$ cat src/rtl/sht40_meas_sequencer.sv
// SHT40 periodic measure/read sequencer feeding raw words to segdisplay.
// Optional CRC-8 word validation is enabled by defining SHT40_CRC_CHECK_EN.
module sht40_meas_sequencer #(
  parameter int          PERIOD_CYCLES    = 100000000,
  parameter int          MEAS_WAIT_CYCLES = 1000000,
  parameter int          READY_HOLD       = 16,
  parameter int          MAX_RETRY        = 3,
  parameter logic [7:0]  MEAS_CMD         = 8'hFD
) (
  input  logic        clk,
  input  logic        i_rst_n,
  input  logic        i_enable,
  output logic        o_txn_req,
  output logic        o_txn_rd,
  output logic [7:0]  o_txn_wdata,
  input  logic        i_txn_ack,
  input  logic        i_rx_valid,
  input  logic [7:0]  i_rx_data,
  input  logic        i_txn_done,
  input  logic        i_txn_nack,
  output logic [15:0] o_temp,
  output logic [15:0] o_rh,
  output logic        o_r_temp,
  output logic        o_r_rh,
  output logic        o_busy,
  output logic [7:0]  o_err_cnt
);

  localparam int TW = $clog2(PERIOD_CYCLES);
  localparam int WW = $clog2(MEAS_WAIT_CYCLES + 1);
  localparam int HW = $clog2(READY_HOLD + 1);
  localparam int RW = $clog2(MAX_RETRY + 1);

  localparam logic [TW-1:0] TMAX = TW'(PERIOD_CYCLES - 1);
  localparam logic [WW-1:0] WMAX = WW'(MEAS_WAIT_CYCLES - 1);
  localparam logic [HW-1:0] HMAX = HW'(READY_HOLD - 1);
  localparam logic [RW-1:0] RLIM = RW'(MAX_RETRY - 1);

  typedef enum logic [2:0] {
    S_IDLE, S_CMD, S_CMD_WAIT, S_CONV,
    S_RD, S_RD_WAIT, S_CHECK, S_PUB
  } state_e;

  state_e        state_q, state_d;
  logic [TW-1:0] timer_q, timer_d;
  logic [WW-1:0] wait_q, wait_d;
  logic [HW-1:0] hold_q, hold_d;
  logic [RW-1:0] retry_q, retry_d;
  logic [2:0]    idx_q, idx_d;
  logic [7:0]    tmsb_q, tmsb_d, tlsb_q, tlsb_d;
  logic [7:0]    rmsb_q, rmsb_d, rlsb_q, rlsb_d;
  logic          req_q, req_d, rd_q, rd_d;
  logic [15:0]   temp_q, temp_d, rh_q, rh_d;
  logic          rt_q, rt_d, rr_q, rr_d;
  logic          busy_q, busy_d;
  logic [7:0]    err_q, err_d;
  logic [1:0]    err_inc;
  logic [8:0]    err_sum;
  logic          rx_take, t_ok, r_ok;
  logic [2:0]    idx_n;

`ifdef SHT40_CRC_CHECK_EN
  logic [7:0] tcrc_q, tcrc_d, rcrc_q, rcrc_d;

  function automatic logic [7:0] crc8(input logic [15:0] d);
    logic [7:0] c;
    logic       fb;
    c = 8'hFF;
    for (int i = 15; i >= 0; i--) begin
      fb = c[7] ^ d[i];
      c  = {c[6:0], 1'b0} ^ (fb ? 8'h31 : 8'h00);
    end
    return c;
  endfunction
`endif

  always_comb begin
    state_d = state_q;
    timer_d = (timer_q == TMAX) ? '0 : timer_q + 1'b1;
    wait_d  = wait_q;
    hold_d  = hold_q;
    retry_d = retry_q;
    idx_d   = idx_q;
    tmsb_d  = tmsb_q;
    tlsb_d  = tlsb_q;
    rmsb_d  = rmsb_q;
    rlsb_d  = rlsb_q;
    temp_d  = temp_q;
    rh_d    = rh_q;
    rt_d    = rt_q;
    rr_d    = rr_q;
    err_inc = 2'd0;
    t_ok    = 1'b1;
    r_ok    = 1'b1;
`ifdef SHT40_CRC_CHECK_EN
    tcrc_d  = tcrc_q;
    rcrc_d  = rcrc_q;
    t_ok    = crc8({tmsb_q, tlsb_q}) == tcrc_q;
    r_ok    = crc8({rmsb_q, rlsb_q}) == rcrc_q;
`endif
    rx_take = i_rx_valid && (idx_q < 3'd6);
    idx_n   = idx_q + {2'b00, rx_take};

    unique case (state_q)
      S_IDLE: begin
        if (i_enable && (timer_q == '0 || timer_q == TMAX)) begin
          timer_d = '0;
          retry_d = '0;
          state_d = S_CMD;
        end
      end
      S_CMD: begin
        if (i_txn_ack) state_d = S_CMD_WAIT;
      end
      S_CMD_WAIT: begin
        if (i_txn_done) begin
          if (i_txn_nack) begin
            err_inc = 2'd1;
            retry_d = '0;
            state_d = S_IDLE;
          end else begin
            wait_d  = '0;
            state_d = S_CONV;
          end
        end
      end
      S_CONV: begin
        if (wait_q == WMAX) state_d = S_RD;
        else wait_d = wait_q + 1'b1;
      end
      S_RD: begin
        if (i_txn_ack) begin
          idx_d   = '0;
          state_d = S_RD_WAIT;
        end
      end
      S_RD_WAIT: begin
        if (rx_take) begin
          idx_d = idx_n;
          case (idx_q)
            3'd0: tmsb_d = i_rx_data;
            3'd1: tlsb_d = i_rx_data;
            3'd3: rmsb_d = i_rx_data;
            3'd4: rlsb_d = i_rx_data;
`ifdef SHT40_CRC_CHECK_EN
            3'd2: tcrc_d = i_rx_data;
            3'd5: rcrc_d = i_rx_data;
`endif
            default: ;
          endcase
        end
        if (i_txn_done) begin
          if (i_txn_nack && retry_q < RLIM) begin
            retry_d = retry_q + 1'b1;
            wait_d  = '0;
            state_d = S_CONV;
          end else if (i_txn_nack || idx_n != 3'd6) begin
            err_inc = 2'd1;
            retry_d = '0;
            state_d = S_IDLE;
          end else begin
            state_d = S_CHECK;
          end
        end
      end
      S_CHECK: begin
        if (t_ok) begin
          temp_d = {tmsb_q, tlsb_q};
          rt_d   = 1'b1;
        end
        if (r_ok) begin
          rh_d = {rmsb_q, rlsb_q};
          rr_d = 1'b1;
        end
        err_inc = {1'b0, !t_ok} + {1'b0, !r_ok};
        retry_d = '0;
        hold_d  = '0;
        state_d = S_PUB;
      end
      S_PUB: begin
        if (hold_q == HMAX) begin
          rt_d    = 1'b0;
          rr_d    = 1'b0;
          state_d = S_IDLE;
        end else begin
          hold_d = hold_q + 1'b1;
        end
      end
      default: state_d = S_IDLE;
    endcase

    err_sum = {1'b0, err_q} + {7'd0, err_inc};
    err_d   = err_sum[8] ? 8'hFF : err_sum[7:0];
    req_d   = (state_d == S_CMD) || (state_d == S_RD);
    rd_d    = (state_d == S_RD);
    busy_d  = (state_d != S_IDLE);
  end

  always_ff @(posedge clk or negedge i_rst_n) begin
    if (!i_rst_n) begin
      state_q <= S_IDLE;
      timer_q <= '0;
      wait_q  <= '0;
      hold_q  <= '0;
      retry_q <= '0;
      idx_q   <= '0;
      tmsb_q  <= '0;
      tlsb_q  <= '0;
      rmsb_q  <= '0;
      rlsb_q  <= '0;
      req_q   <= 1'b0;
      rd_q    <= 1'b0;
      temp_q  <= '0;
      rh_q    <= '0;
      rt_q    <= 1'b0;
      rr_q    <= 1'b0;
      busy_q  <= 1'b0;
      err_q   <= '0;
`ifdef SHT40_CRC_CHECK_EN
      tcrc_q  <= '0;
      rcrc_q  <= '0;
`endif
    end else begin
      state_q <= state_d;
      timer_q <= timer_d;
      wait_q  <= wait_d;
      hold_q  <= hold_d;
      retry_q <= retry_d;
      idx_q   <= idx_d;
      tmsb_q  <= tmsb_d;
      tlsb_q  <= tlsb_d;
      rmsb_q  <= rmsb_d;
      rlsb_q  <= rlsb_d;
      req_q   <= req_d;
      rd_q    <= rd_d;
      temp_q  <= temp_d;
      rh_q    <= rh_d;
      rt_q    <= rt_d;
      rr_q    <= rr_d;
      busy_q  <= busy_d;
      err_q   <= err_d;
`ifdef SHT40_CRC_CHECK_EN
      tcrc_q  <= tcrc_d;
      rcrc_q  <= rcrc_d;
`endif
    end
  end

  assign o_txn_req   = req_q;
  assign o_txn_rd    = rd_q;
  assign o_txn_wdata = MEAS_CMD;
  assign o_temp      = temp_q;
  assign o_rh        = rh_q;
  assign o_r_temp    = rt_q;
  assign o_r_rh      = rr_q;
  assign o_busy      = busy_q;
  assign o_err_cnt   = err_q;

endmodule

$ cat config.mk
export PLATFORM = ihp-sg13g2
export DESIGN_NAME = sht40_meas_sequencer
export DESIGN_NICKNAME = d
export VERILOG_FILES = /design/src/rtl/sht40_meas_sequencer.sv
export SDC_FILE = /design/constraint.sdc
export NUM_CORES = 1
export LEC_CHECK = 0
export BUFFER_PORTS_ARGS = -buffer_cell sg13g2_buf_1
export CELL_PAD_IN_SITES_DETAIL_PLACEMENT = 2
export CELL_PAD_IN_SITES_GLOBAL_PLACEMENT = 2
export CORE_ASPECT_RATIO = 1.2
export CORE_MARGIN = 25
export CORE_UTILIZATION = 41
export DETAILED_ROUTE_END_ITERATION = 12
export GPL_ROUTABILITY_DRIVEN = 1
export PLACE_DENSITY_LB_ADDON = 0.05
export SYNTH_ARGS = -nofsm -noshare
export SYNTH_HDL_FRONTEND = slang
export SYNTH_SLANG_ARGS = --single-unit
$ cat constraint.sdc
create_clock -name clk -period 1.9 [get_ports clk]
set_input_delay 0.19 -clock clk [delete_from_list [all_inputs] [get_ports clk]]
set_output_delay 0.19 -clock clk [all_outputs]
set_load 0.1 [all_outputs]
# --- After elaboration in Yosys (flattened, before gate mapping) ---
# Index checks and enable logic that the tools add are counted.
totals:
  input_bits: 15
  ff_bits: 136
  output_inout_bits: 53
op_classes:
  n_lt_le_gt_ge: 2
  mux: 41
  addsub: 6
  reduce_logical: 23
  eq_ne: 28
ops:
  columns: ["operator", "count"]
  rows:
  - ["20-bit two-way mux", 5]
  - ["27-bit two-way mux", 3]
  - ["20-bit one-hot mux with 3 select lines", 1]
  - ["3-bit two-way mux", 11]
  - ["27-bit by 1-bit adder with 27-bit output, second input constant", 1]
  - ["27-bit == test, second input constant", 1]
  - ["27-bit zero test", 1]
  - ["3-bit one-hot mux with 8 select lines", 1]
  - ["2-bit inequality test, second input constant", 11]
  - ["20-bit by 1-bit adder with 20-bit output, second input constant", 1]
  - ["20-bit == test, second input constant", 1]
  - ["3-bit == test, second input constant", 6]
  - ["3-bit AND reduction", 5]
  - ["2-bit two-way mux", 7]
  - ["6-bit AND reduction", 2]
  - ["5-bit one-hot mux with 2 select lines", 1]
  - ["8-bit by 2-bit adder with 9-bit output", 1]
  - ["3-bit by 1-bit == test with 1-bit output, second input constant", 3]
  - ["3-bit by 2-bit == test with 1-bit output, second input constant", 3]
  - ["8-bit two-way mux", 1]
  - ["2-bit one-hot mux with 4 select lines", 1]
  - ["3-bit zero test", 2]
  - ["1-bit two-way mux", 6]
  - ["3-bit inequality test, second input constant", 2]
  - ["15 further kinds", 23]

# --- Logic depth before layout (Yosys ltp) ---
# Gate-level depths: netlist of run 1.
depth:
  ltp_word: 11
  ltp_mapped: 9

# --- Worst setup path after synthesis of run 1 ---
# Ideal clock, no wire load.
synth_timing:
  path_kind: "reg2reg"
  start: "reg timer_q[0]"
  end: "reg timer_q[26]"
  slack_ns: 0.412
  stages_incl_launch_ff: 10
  required_time_ns: 1.778
  arrival_time_ns: 1.366
  cell_sequence: "dfrbpq_1 -> buf_8 -> and4_1 -> buf_8 -> nand3_1 -> buf_4 -> nor4_2 -> nand3_1 -> nor3_2 -> mux2_1"
synth_via:
  elab_chain_cells: 5
synth_lines:
  columns: ["item", "line", "rtl"]
  rows:
  - ["from (decl)", "45", "logic [TW-1:0] timer_q, timer_d;"]
  - ["from (signal assigned)", "225", "timer_q <= timer_d;"]
  - ["branches (longest 4 deep; another with 27-bit by 1-bit adder with 27-bit output)", null, null]
  - ["27-bit two-way mux (*)", "104", "unique case (state_q)"]
  - ["named net timer_d[26]", "45", null]
# Mark *: on every way through the listed nets, which the timed path passes.
# A chain may end at the register's enable or synchronous reset.

# --- Worst setup path after layout of run 1 ---
layout_timing:
  start: "reg wait_q[2]"
  end: "reg wait_q[14]"
layout_via:
  elab_chain_cells: 3
layout_lines:
  columns: ["item", "line", "rtl"]
  rows:
  - ["from (decl)", "46", "logic [WW-1:0] wait_q, wait_d;"]
  - ["from (signal assigned)", "226", "wait_q <= wait_d;"]
  - ["20-bit by 1-bit adder with 20-bit output or 20-bit == test (tied branches)", "129, 128", null]
  - ["20-bit two-way mux or 2-bit inequality test (tied branches)", null, null]
  - ["20-bit one-hot mux with 3 select lines or 6-bit AND reduction (tied branches)", null, null]
# Several ways; a longest one is shown, not always the timed one. The select of a mux whose other input is x is not followed.

==> flow_summary.toml, run 1 <==
[run_status]
outcome = "finished with violations"
violations = "fanout limit"

[global_route]
gr-total-overflow = 0
grt_pass1_wl_um = 35160
antenna_found_initial = 0
grt_usage_pct = 6.455
grt_max_degree = 17
grt_pass1_vias = 4971

[cts]
clock-root-buffer = "buf_8"
cts.repair.resized = 0
htreeDepth = 5
ctsHoldBuffers = 0
path_clk_slew_ns = 0.02
cts_buffers = 49
post-cts-setup-buffers = 0
clk_latency_ns = 0.37
clockBufferDepth = 3
cts_tree = "done"
cts.sinks = 136

[logic_synthesis]
synth_warnings = 1
seq_area_frac_synth_pct = 58.61
yosysTopAreaCell = "dfrbpq_1"
synth_top_area_share_pct = 58.61
synth_cell_types = 31
synth.top_cells.by_area = "dfrbpq_1 59%, mux2_1 11%, xnor2_1 4.1%"
syn_area_per_cell_um2 = 20.08
syn_area_um2 = 11370
synth_flop_cell = "dfrbpq_1"
ys_seq_elements = 136
synthCells = 566

[floorplan]
die-height_um = 232.4
start_util_pct = 42.32
dieArea_um2 = 46940
rows = 47
io-pin-count = 68
nWellTaps = 0
fp.dieW_um = 202
coreArea_um2 = 26860

[cells_and_area]
layout_commonest_cell = "dfrbpq_1"
areaGrowthSynthToFinish_pct = 18.28
fin_cells = 701
layout_common_cells = "136 x dfrbpq_1, 112 x buf_1, 71 x mux2_1, 48 x nor2_1, 36 x nand2_1"
fin_nets = 710
drive_gt1_share_pct = 8.131
diodes = 0

[setup_path]
critPathBufInv = 2
end_kind = "flop"
crit_fanout = 6
slowest_stage = "nor4_1"
worstPathRequired_ns = 2.14
cp_top_family = "simple AND/OR/NAND/NOR gates"
cp_slowest_stage_delay_ns = 0.28
worstSetupPathType = "flop to flop"
cp_cell_sequence = "nand4_1 -> or2_1 -> nor4_1 -> buf_1 -> buf_1 -> nor4_1 -> xnor2_1 -> nor2_1"
startpoint_type = "flop"
cp.arrival_ns = 1.94

[sta]
fin_worst_skew_ns = 0.007265
period_minus_slack_ns = 1.704
whs_ns = 0.06533
setup_violations = 0
fin_crit_sh_pct = 89.67
relSlewSlack_pct = 82.20
rsz0062_at_grt = "no"
fmax_mhz = 586.9
drv_fanout = 1
worstMarginPinSlew_ns = 0.4464
finalHoldViolations = 0
final-max-slew-violation-count = 0
setup-tns-final_ns = 0

[detailed_routing]
vias_per_cell = 6.220
wirelength_um = 21930
drt-initial-drc-count = 210
num_vias = 4360
first_pass_iters = 4
drc = 0
wl_per_cell_um = 31.29
ant_nets = 0

[job]
maxCapViolCount = 0

[pwr]
total_leakage_power_nw = 909.2
max-vdd-ir-drop_uv = 7112
power_density_nw_per_um2 = 778.3

[placed_design]
gp_congestion = 0.5151
dp_hpwl_um = 16650
portBuffers = 59
dp.cells = 644

[min_path]
hold_class = "input port to flop"
## per-layer routing
layer | wire [µm] | GRT usage, % | up-vias
Metal1 | - | - | 2291
Metal2 | 12630 | 16.83 | 2054
Metal3 | 9149 | 9.679 | 15
Metal4 | 155 | 0.1113 | 0
Metal5 | 0 | 0 | -
## flip-flops by register name, summed over array words and instances (netlist names), 5 cells and up
signal     flops
rmsb_q         8
o_temp        16
hold_q         5
timer_q       27
o_err_cnt      8
o_rh          16
wait_q        20
tmsb_q         8
tlsb_q         8
rlsb_q         8
## worst paths after layout
path / cells after the start / slack [ns] / from / endpoint
min in group asynchronous: 1 / 0.16 / i_rst_n / o_err_cnt[5]$_DFF_PN0_
max reg2reg: 8 / 0.20 / wait_q[2]$_DFFE_PN0P_ / wait_q[14]$_DFFE_PN0P_
max: 8 / 0.20 / wait_q[2]$_DFFE_PN0P_ / wait_q[14]$_DFFE_PN0P_
min: 2 / 0.07 / i_rx_data[7] / tlsb_q[7]$_DFFE_PN0P_
max in group asynchronous: 4 / 1.17 / i_rst_n / timer_q[4]$_DFF_PN0_
min reg2reg: 1 / 0.29 / retry_q[0]$_DFFE_PN0P_ / retry_q[0]$_DFFE_PN0P_
## cell type report
type | instances | area [µm²]
Inverter | 25 | 136.1
Fill cell | 1614 | 13420
Tie cell | 8 | 58.06
Sequential cell | 136 | 6662
Timing Repair Buffer | 116 | 863.7
Clock inverter | 8 | 43.55
Multi-Input combinational cell | 359 | 4177
Clock buffer | 49 | 1504
## synth_stat cells, drive strengths merged, types with 2 or more instances
cell type / instances
nor2b: 12
nor2: 48
nand2: 36
a21oi: 12
nand3b: 5
a221oi: 2
o21ai: 15
and3: 3
nand2b: 8
nand3: 22
or2: 6
mux2: 71
and2: 8
nor4: 24
buf: 44
a21o: 4
nand4: 11
nor3: 21
inv: 25
a22oi: 2
xor2: 12
and4: 5
xnor2: 32
dfrbpq: 136
## kinds of logic (layout without fill, tap and decap cells)
kind of cell,after synthesis,count (layout),synth area share (%)
and+or+nand+nor,209,209,16.74
DFF,136,136,58.61
muxes,71,71,11.33
buffers and inverters,69,198,4.517
xor gates and xnor gates,44,44,5.619
AOI/OAI and AO/OA,35,35,3.048
other,2,8,0.1277
## power breakdown
group	total, W	internal, W	switching (W)
registers	0.00491	0.00466	0.000251
logic	0.00202	0.000506	0.00152
clock network	0.00353	0.00250	0.00102
## per-stage QoR
step | total power (W) | worst slack, ns | util [%] | cell area, µm²
floorplan | 0.006564 | 0.4121 | - | 11410
CTS | 0.01056 | 0.2081 | 50.05 | 13440
global placement | 0.006938 | 0.2666 | 44.29 | 11900
detailed placement | 0.006997 | 0.2502 | 44.29 | 11900
global route | 0.01087 | 0.02962 | 50.05 | 13440
finish | 0.01046 | 0.1962 | 50.05 | 13440
No activity file was read; power rests on OpenSTA's default activity.
==> run 2: changes to the inputs <==
--- a/config.mk
+++ b/config.mk
@@ -13,6 +13,7 @@
 export CORE_UTILIZATION = 41
 export DETAILED_ROUTE_END_ITERATION = 12
 export GPL_ROUTABILITY_DRIVEN = 1
+export GPL_TIMING_DRIVEN = 0
 export PLACE_DENSITY_LB_ADDON = 0.05
 export SYNTH_ARGS = -nofsm -noshare
 export SYNTH_HDL_FRONTEND = slang
==> run 2 against run 1 <==
- the flow still finishes with violations (fanout limit)
- clock power is essentially flat
- hold slack lost 0.0016 ns
- wire length grew 5.9%
- register-to-register slack lost 0.02 ns
- non-clock buffer count grew 26
==> flow_summary.toml, run 2 (synthesis results as in run 1) <==
[floorplan]
rows = 47
coreArea_um2 = 26860
fp.dieW_um = 202
start_util_pct = 42.32
io-pin-count = 68
nWellTaps = 0
dieArea_um2 = 46940
die-height_um = 232.4

[global_route]
grt_pass1_wl_um = 36630
gr-total-overflow = 0
grt_max_degree = 17
grt_usage_pct = 6.752
grt_pass1_vias = 5061
antenna_found_initial = 0

[cts]
cts.sinks = 136
clockBufferDepth = 3
htreeDepth = 5
cts_tree = "done"
clk_latency_ns = 0.37
path_clk_slew_ns = 0.03
cts_buffers = 49
clock-root-buffer = "buf_8"
ctsHoldBuffers = 0

[placed_design]
gp_congestion = 0.5299
place_ws_ns = 0.08542
placed_area_um2 = 12110
portBuffers = 58
dp.cells = 669
dp_hpwl_um = 17290

[setup_path]
critPathMostFrequentCell = "buf_1"
startpoint_type = "flop"
end_kind = "flop"
crit_fanout = 8
cp_cell_sequence = "buf_2 -> buf_1 -> nand2b_1 -> o21ai_1 -> a21oi_1 -> buf_1 -> buf_1 -> buf_1 -> nor4_1 -> xnor2_1 -> nor2_1"
slowest_stage = "dfrbpq_1"
worstPathRequired_ns = 2.15
r2r-start = "state_q[2]$_DFF_PN0_"
worstSetupPathType = "flop to flop"
cp.arrival_ns = 1.98
cp_slowest_stage_delay_ns = 0.18
crit_start = "state_q[2]$_DFF_PN0_"
rrSetupSlack_ns = 0.17

[pwr]
power_density_nw_per_um2 = 773.4
total_leakage_power_nw = 897.8
finalPower_w = 0.01058
max-vdd-ir-drop_uv = 12390

[sta]
finalHoldViolations = 0
relSlewSlack_pct = 82.10
setup_violations = 0
period_minus_slack_ns = 1.726
fin_worst_skew_ns = 0.007035
worstMarginPinSlew_ns = 0.4489
fmax_mhz = 579.3
fin_crit_sh_pct = 90.85
final-max-slew-violation-count = 0
drv_fanout = 1
rsz0062_at_grt = "no"
setup_ws_ns = 0.1739

[run_status]
violations = "fanout limit"
outcome = "finished with violations"

[cells_and_area]
areaGrowthSynthToFinish_pct = 20.37
diodes = 0
stdcell_area_um2 = 13680
largestRegisters = "timer_q: 27 flops, wait_q: 20 flops"
layout_common_cells = "136 x dfrbpq_1, 127 x buf_1, 71 x mux2_1, 48 x nor2_1, 36 x nand2_1"
fin_nets = 736
largest_reg_flops = 27
drive_gt1_share_pct = 9.491
regMostFlops = "timer_q"
fin_cells = 727
layout_commonest_cell = "dfrbpq_1"

[min_path]
hp-start = "i_rx_data[7]"
hold_class = "input port to flop"

[detailed_routing]
num_vias = 4512
first_pass_iters = 4
ant_nets = 0
drc = 0
wirelength_um = 23240
wl_per_cell_um = 31.96
drt-initial-drc-count = 157
vias_per_cell = 6.206

[job]
maxCapViolCount = 0
[run 2: changes by cell type in the layout (fill, tap and decap cells not counted)]
cell	previous run	this run
buf_1	112	127
buf_2	3	11
buf_4	0	2
buf_8	34	35
nor2b_1	12	11
nor2b_2	0	1
[run 2: area by class of cell]
class                      count  area (µm²)
clock inverter                 8       43.55
multi-input combinational    359        4180
tie                            8       58.06
buffer                        44       377.4
clock buffer                  49        1504
timing repair buffer          98       720.3
sequential                   136        6662
inverter                      25       136.1
fill                        1601       13180
[run 2: through the flow]
| stage | setup TNS, ns | util [%] | hold WS (ns) |
|---|---|---|---|
| detailed placement | 0 | 45.10 | 0.2828 |
| CTS | 0 | 50.86 | 0.04152 |
| finish | 0 | 50.94 | 0.06377 |
| floorplan | 0 | - | 0.2605 |
| global placement | -236.78 | 44.05 | 0.2729 |
| global route | 0 | 50.94 | 0.04210 |
[run 2: timing repair]
action / CTS / global route
setup buffers: 0 / 1
endpoints found under the setup margin: 0 / 23
endpoints found under the hold margin: 0 / 0
gates resized for setup: 0 / 6
[run 2: path summary, 6_finish.rpt]
path / endpoint / depth (start not counted)
max: wait_q[16]$_DFFE_PN0P_ / 11
min in group asynchronous: state_q[2]$_DFF_PN0_ / 2
max in group asynchronous: o_rh[10]$_DFFE_PN0P_ / 4
min reg2reg: timer_q[7]$_DFF_PN0_ / 1
max reg2reg: wait_q[16]$_DFFE_PN0P_ / 11
min: tlsb_q[7]$_DFFE_PN0P_ / 2
[run 2: critical path, delay by kind of cell, from the launching register on]
family	cells	cell delay, ns
flip-flops	1	0.18
XOR/XNOR	1	0.13
AO/OA/AOI/OAI	2	0.23
AND/OR/NAND/NOR	3	0.34
buffers and inverters	5	0.72
[run 2: power breakdown]
part           total (W)  switching, W  internal [W]
Sequential       0.00490      0.000234       0.00467
Combinational    0.00214       0.00159      0.000542
Clock            0.00354       0.00104       0.00251
[run 2: layer usage]
| layer | GRT usage (%) | part of all wire, % | routed length, µm | vias up |
|---|---|---|---|---|
| Metal1 | - | - | - | 2348 |
| Metal2 | 17.97 | 58 | 13530 | 2138 |
| Metal3 | 9.932 | 41 | 9614 | 26 |
| Metal4 | 0 | 0.40 | 94 | 0 |
| Metal5 | 0 | 0 | 0 | - |
==> run 3: changes to the inputs <==
--- a/config.mk
+++ b/config.mk
@@ -5,6 +5,7 @@
 export SDC_FILE = /design/constraint.sdc
 export NUM_CORES = 1
 export LEC_CHECK = 0
+export ABC_AREA = 0
 export BUFFER_PORTS_ARGS = -buffer_cell sg13g2_buf_1
 export CELL_PAD_IN_SITES_DETAIL_PLACEMENT = 2
 export CELL_PAD_IN_SITES_GLOBAL_PLACEMENT = 2
@@ -15,6 +16,7 @@
 export GPL_ROUTABILITY_DRIVEN = 1
 export GPL_TIMING_DRIVEN = 0
 export PLACE_DENSITY_LB_ADDON = 0.05
+export REMOVE_ABC_BUFFERS = 1
 export SYNTH_ARGS = -nofsm -noshare
 export SYNTH_HDL_FRONTEND = slang
 export SYNTH_SLANG_ARGS = --single-unit
==> run 3 against run 2 <==
- the run still ends with fanout limit unresolved
- die area unchanged
- fmax fell by 2.1%
- critical path depth decreased by 1
- critical endpoint is now o_err_cnt[6]$_DFF_PN0_
- sequential share of layout area rose by 0.51 points
- utilization down 0.53 points
- cell area is 1.0% lower
==> flow_summary.toml, run 3 (synthesis results as in run 1) <==
[cells_and_area]
largestRegisters = "timer_q: 27 flops, wait_q: 20 flops"
layout_commonest_cell = "dfrbpq_1"
fin_nets = 713
regMostFlops = "timer_q"
drive_gt1_share_pct = 9.375
stdcell_area_um2 = 13540
multi_input_area_um2 = 4209
layout_common_cells = "136 x dfrbpq_1, 109 x buf_1, 71 x mux2_1, 48 x nor2_1, 36 x nand2_1"
fin_cells = 704
largest_reg_flops = 27
diodes = 0
seqCellArea_um2 = 6662
areaGrowthSynthToFinish_pct = 19.12
fillers = 1593

[global_route]
grt_usage_pct = 6.463
grt_pass1_wl_um = 35520
gr-total-overflow = 0
antenna_found_initial = 0
grt_pass1_vias = 4998
grt_max_degree = 17

[setup_path]
end_kind = "flop"
startpoint_type = "flop"
cp_cell_sequence = "buf_1 -> buf_2 -> nand3b_1 -> buf_4 -> a21o_1 -> a221oi_1 -> nand4_1 -> buf_4 -> nor3_1 -> mux2_1"
cp.arrival_ns = 2.01
rrSetupSlack_ns = 0.14
cp_slowest_stage_delay_ns = 0.25
r2r-start = "state_q[0]$_DFF_PN0_"
r2r-end = "o_err_cnt[6]$_DFF_PN0_"
critPathMostFrequentCell = "buf_4"
crit_fanout = 8
reg2regPathDepth = 10
worstSetupPathType = "flop to flop"
worstPathRequired_ns = 2.15
slowest_stage = "a221oi_1"

[job]
maxCapViolCount = 0

[cts]
clk_latency_ns = 0.37
ctsHoldBuffers = 0
clockBufferDepth = 3
htreeDepth = 5
cts_tree = "done"
path_clk_slew_ns = 0.02
cts.sinks = 136
cts_buffers = 49
clock-root-buffer = "buf_8"

[sta]
period_minus_slack_ns = 1.764
fin_worst_skew_ns = 0.008572
drv_fanout = 1
rsz0062_at_grt = "no"
final-max-slew-violation-count = 0
setup_violations = 0
fmax_mhz = 567.0
worstMarginPinSlew_ns = 0.6065
fin_crit_sh_pct = 92.82
finalHoldViolations = 0
relSlewSlack_pct = 75.81

[placed_design]
portBuffers = 59
placed_area_um2 = 11800
gp_congestion = 0.5047
dp_hpwl_um = 16150
dp.cells = 633

[floorplan]
fp.dieW_um = 202
start_util_pct = 42.32
rows = 47
nWellTaps = 0
coreArea_um2 = 26860
die-height_um = 232.4
dieArea_um2 = 46940
io-pin-count = 68

[min_path]
whs_endpoint = "rmsb_q[4]$_DFFE_PN0P_"
whs_path_depth = 2
hold_class = "input port to flop"
hp-start = "i_rx_data[4]"

[pwr]
power_density_nw_per_um2 = 776.8
max-vdd-ir-drop_uv = 5489
total_leakage_power_nw = 909.4

[detailed_routing]
drc = 0
vias_per_cell = 6.250
first_pass_iters = 4
wirelength_um = 22250
ant_nets = 0
num_vias = 4400
drt-initial-drc-count = 241
wl_per_cell_um = 31.60

[run_status]
outcome = "finished with violations"
violations = "fanout limit"
==> run 3: changes by cell type in the layout (fill, tap and decap cells not counted), sizes merged <==
cell	previous run	this run
buf	191	168
==> run 3: metrics by stage <==
stage	utilization [%]	hold WS, ns	power (W)	TNS [ns]	worst slack (ns)
6_report	50.41	0.05816	0.01052	0	0.1364
3_5_place_dp	43.91	0.2830	0.006993	-13.05	-0.5567
5_1_grt	50.41	0.004491	0.01090	0	0.009030
3_3_place_gp	42.67	0.2744	0.006936	-269.10	-1.801
2_1_floorplan	-	0.2605	0.006496	-0.004770	-0.004770
4_1_cts	50.02	0.02024	0.01061	0	0.03160
==> run 3: worst max-delay path: cells and delay by family (launching register included) <==
| kind | cells | cell delay [ns] |
|---|---|---|
| buffers and inverters | 4 | 0.56 |
| AOI/OAI and AO/OA | 2 | 0.36 |
| and+or+nand+nor | 3 | 0.39 |
| DFF | 1 | 0.17 |
| muxes | 1 | 0.18 |
==> run 3: final cells by class <==
cell class                 count  share of cell area [%]
timing repair buffer         119                   6.847
clock inverter                 8                  0.3216
clock buffer                  49                   11.11
sequential                   136                   49.20
multi-input combinational    359                   31.09
tie                            8                  0.4288
inverter                      25                   1.005
==> run 3: layer usage <==
metal | vias to the layer above | wire length [µm] | GRT usage [%]
Metal1 | 2297 | - | -
Metal5 | - | 0 | 0
Metal2 | 2085 | 12530 | 16.60
Metal3 | 18 | 9559 | 9.975
Metal4 | 0 | 160 | 0
==> run 3: worst max path at each step <==
stage | startpoint | slack (ns) | endpoint
2_1_floorplan | wait_q[2]$_DFFE_PN0P_ | -0.005 | wait_q[8]$_DFFE_PN0P_
3_3_place_gp | i_rst_n | -1.80 | timer_q[19]$_DFF_PN0_
3_5_place_dp | state_q[0]$_DFF_PN0_ | -0.56 | tlsb_q[7]$_DFFE_PN0P_
4_1_cts | state_q[0]$_DFF_PN0_ | 0.03 | o_txn_req$_DFF_PN0_
5_1_grt | state_q[0]$_DFF_PN0_ | 0.009 | o_err_cnt[6]$_DFF_PN0_
6_report | state_q[0]$_DFF_PN0_ | 0.14 | o_err_cnt[6]$_DFF_PN0_
==> run 3: power by group <==
part / internal [W] / total, W / switching, W
clock: 0.00250 / 0.00353 / 0.00102
combinational: 0.000516 / 0.00208 / 0.00156
sequential: 0.00467 / 0.00491 / 0.000241
==> run 3: repair_timing <==
item                       CTS  global route
resized for setup            3             4
setup endpoints to repair   33            43
setup buffers                6             8
pin swaps                    1             5
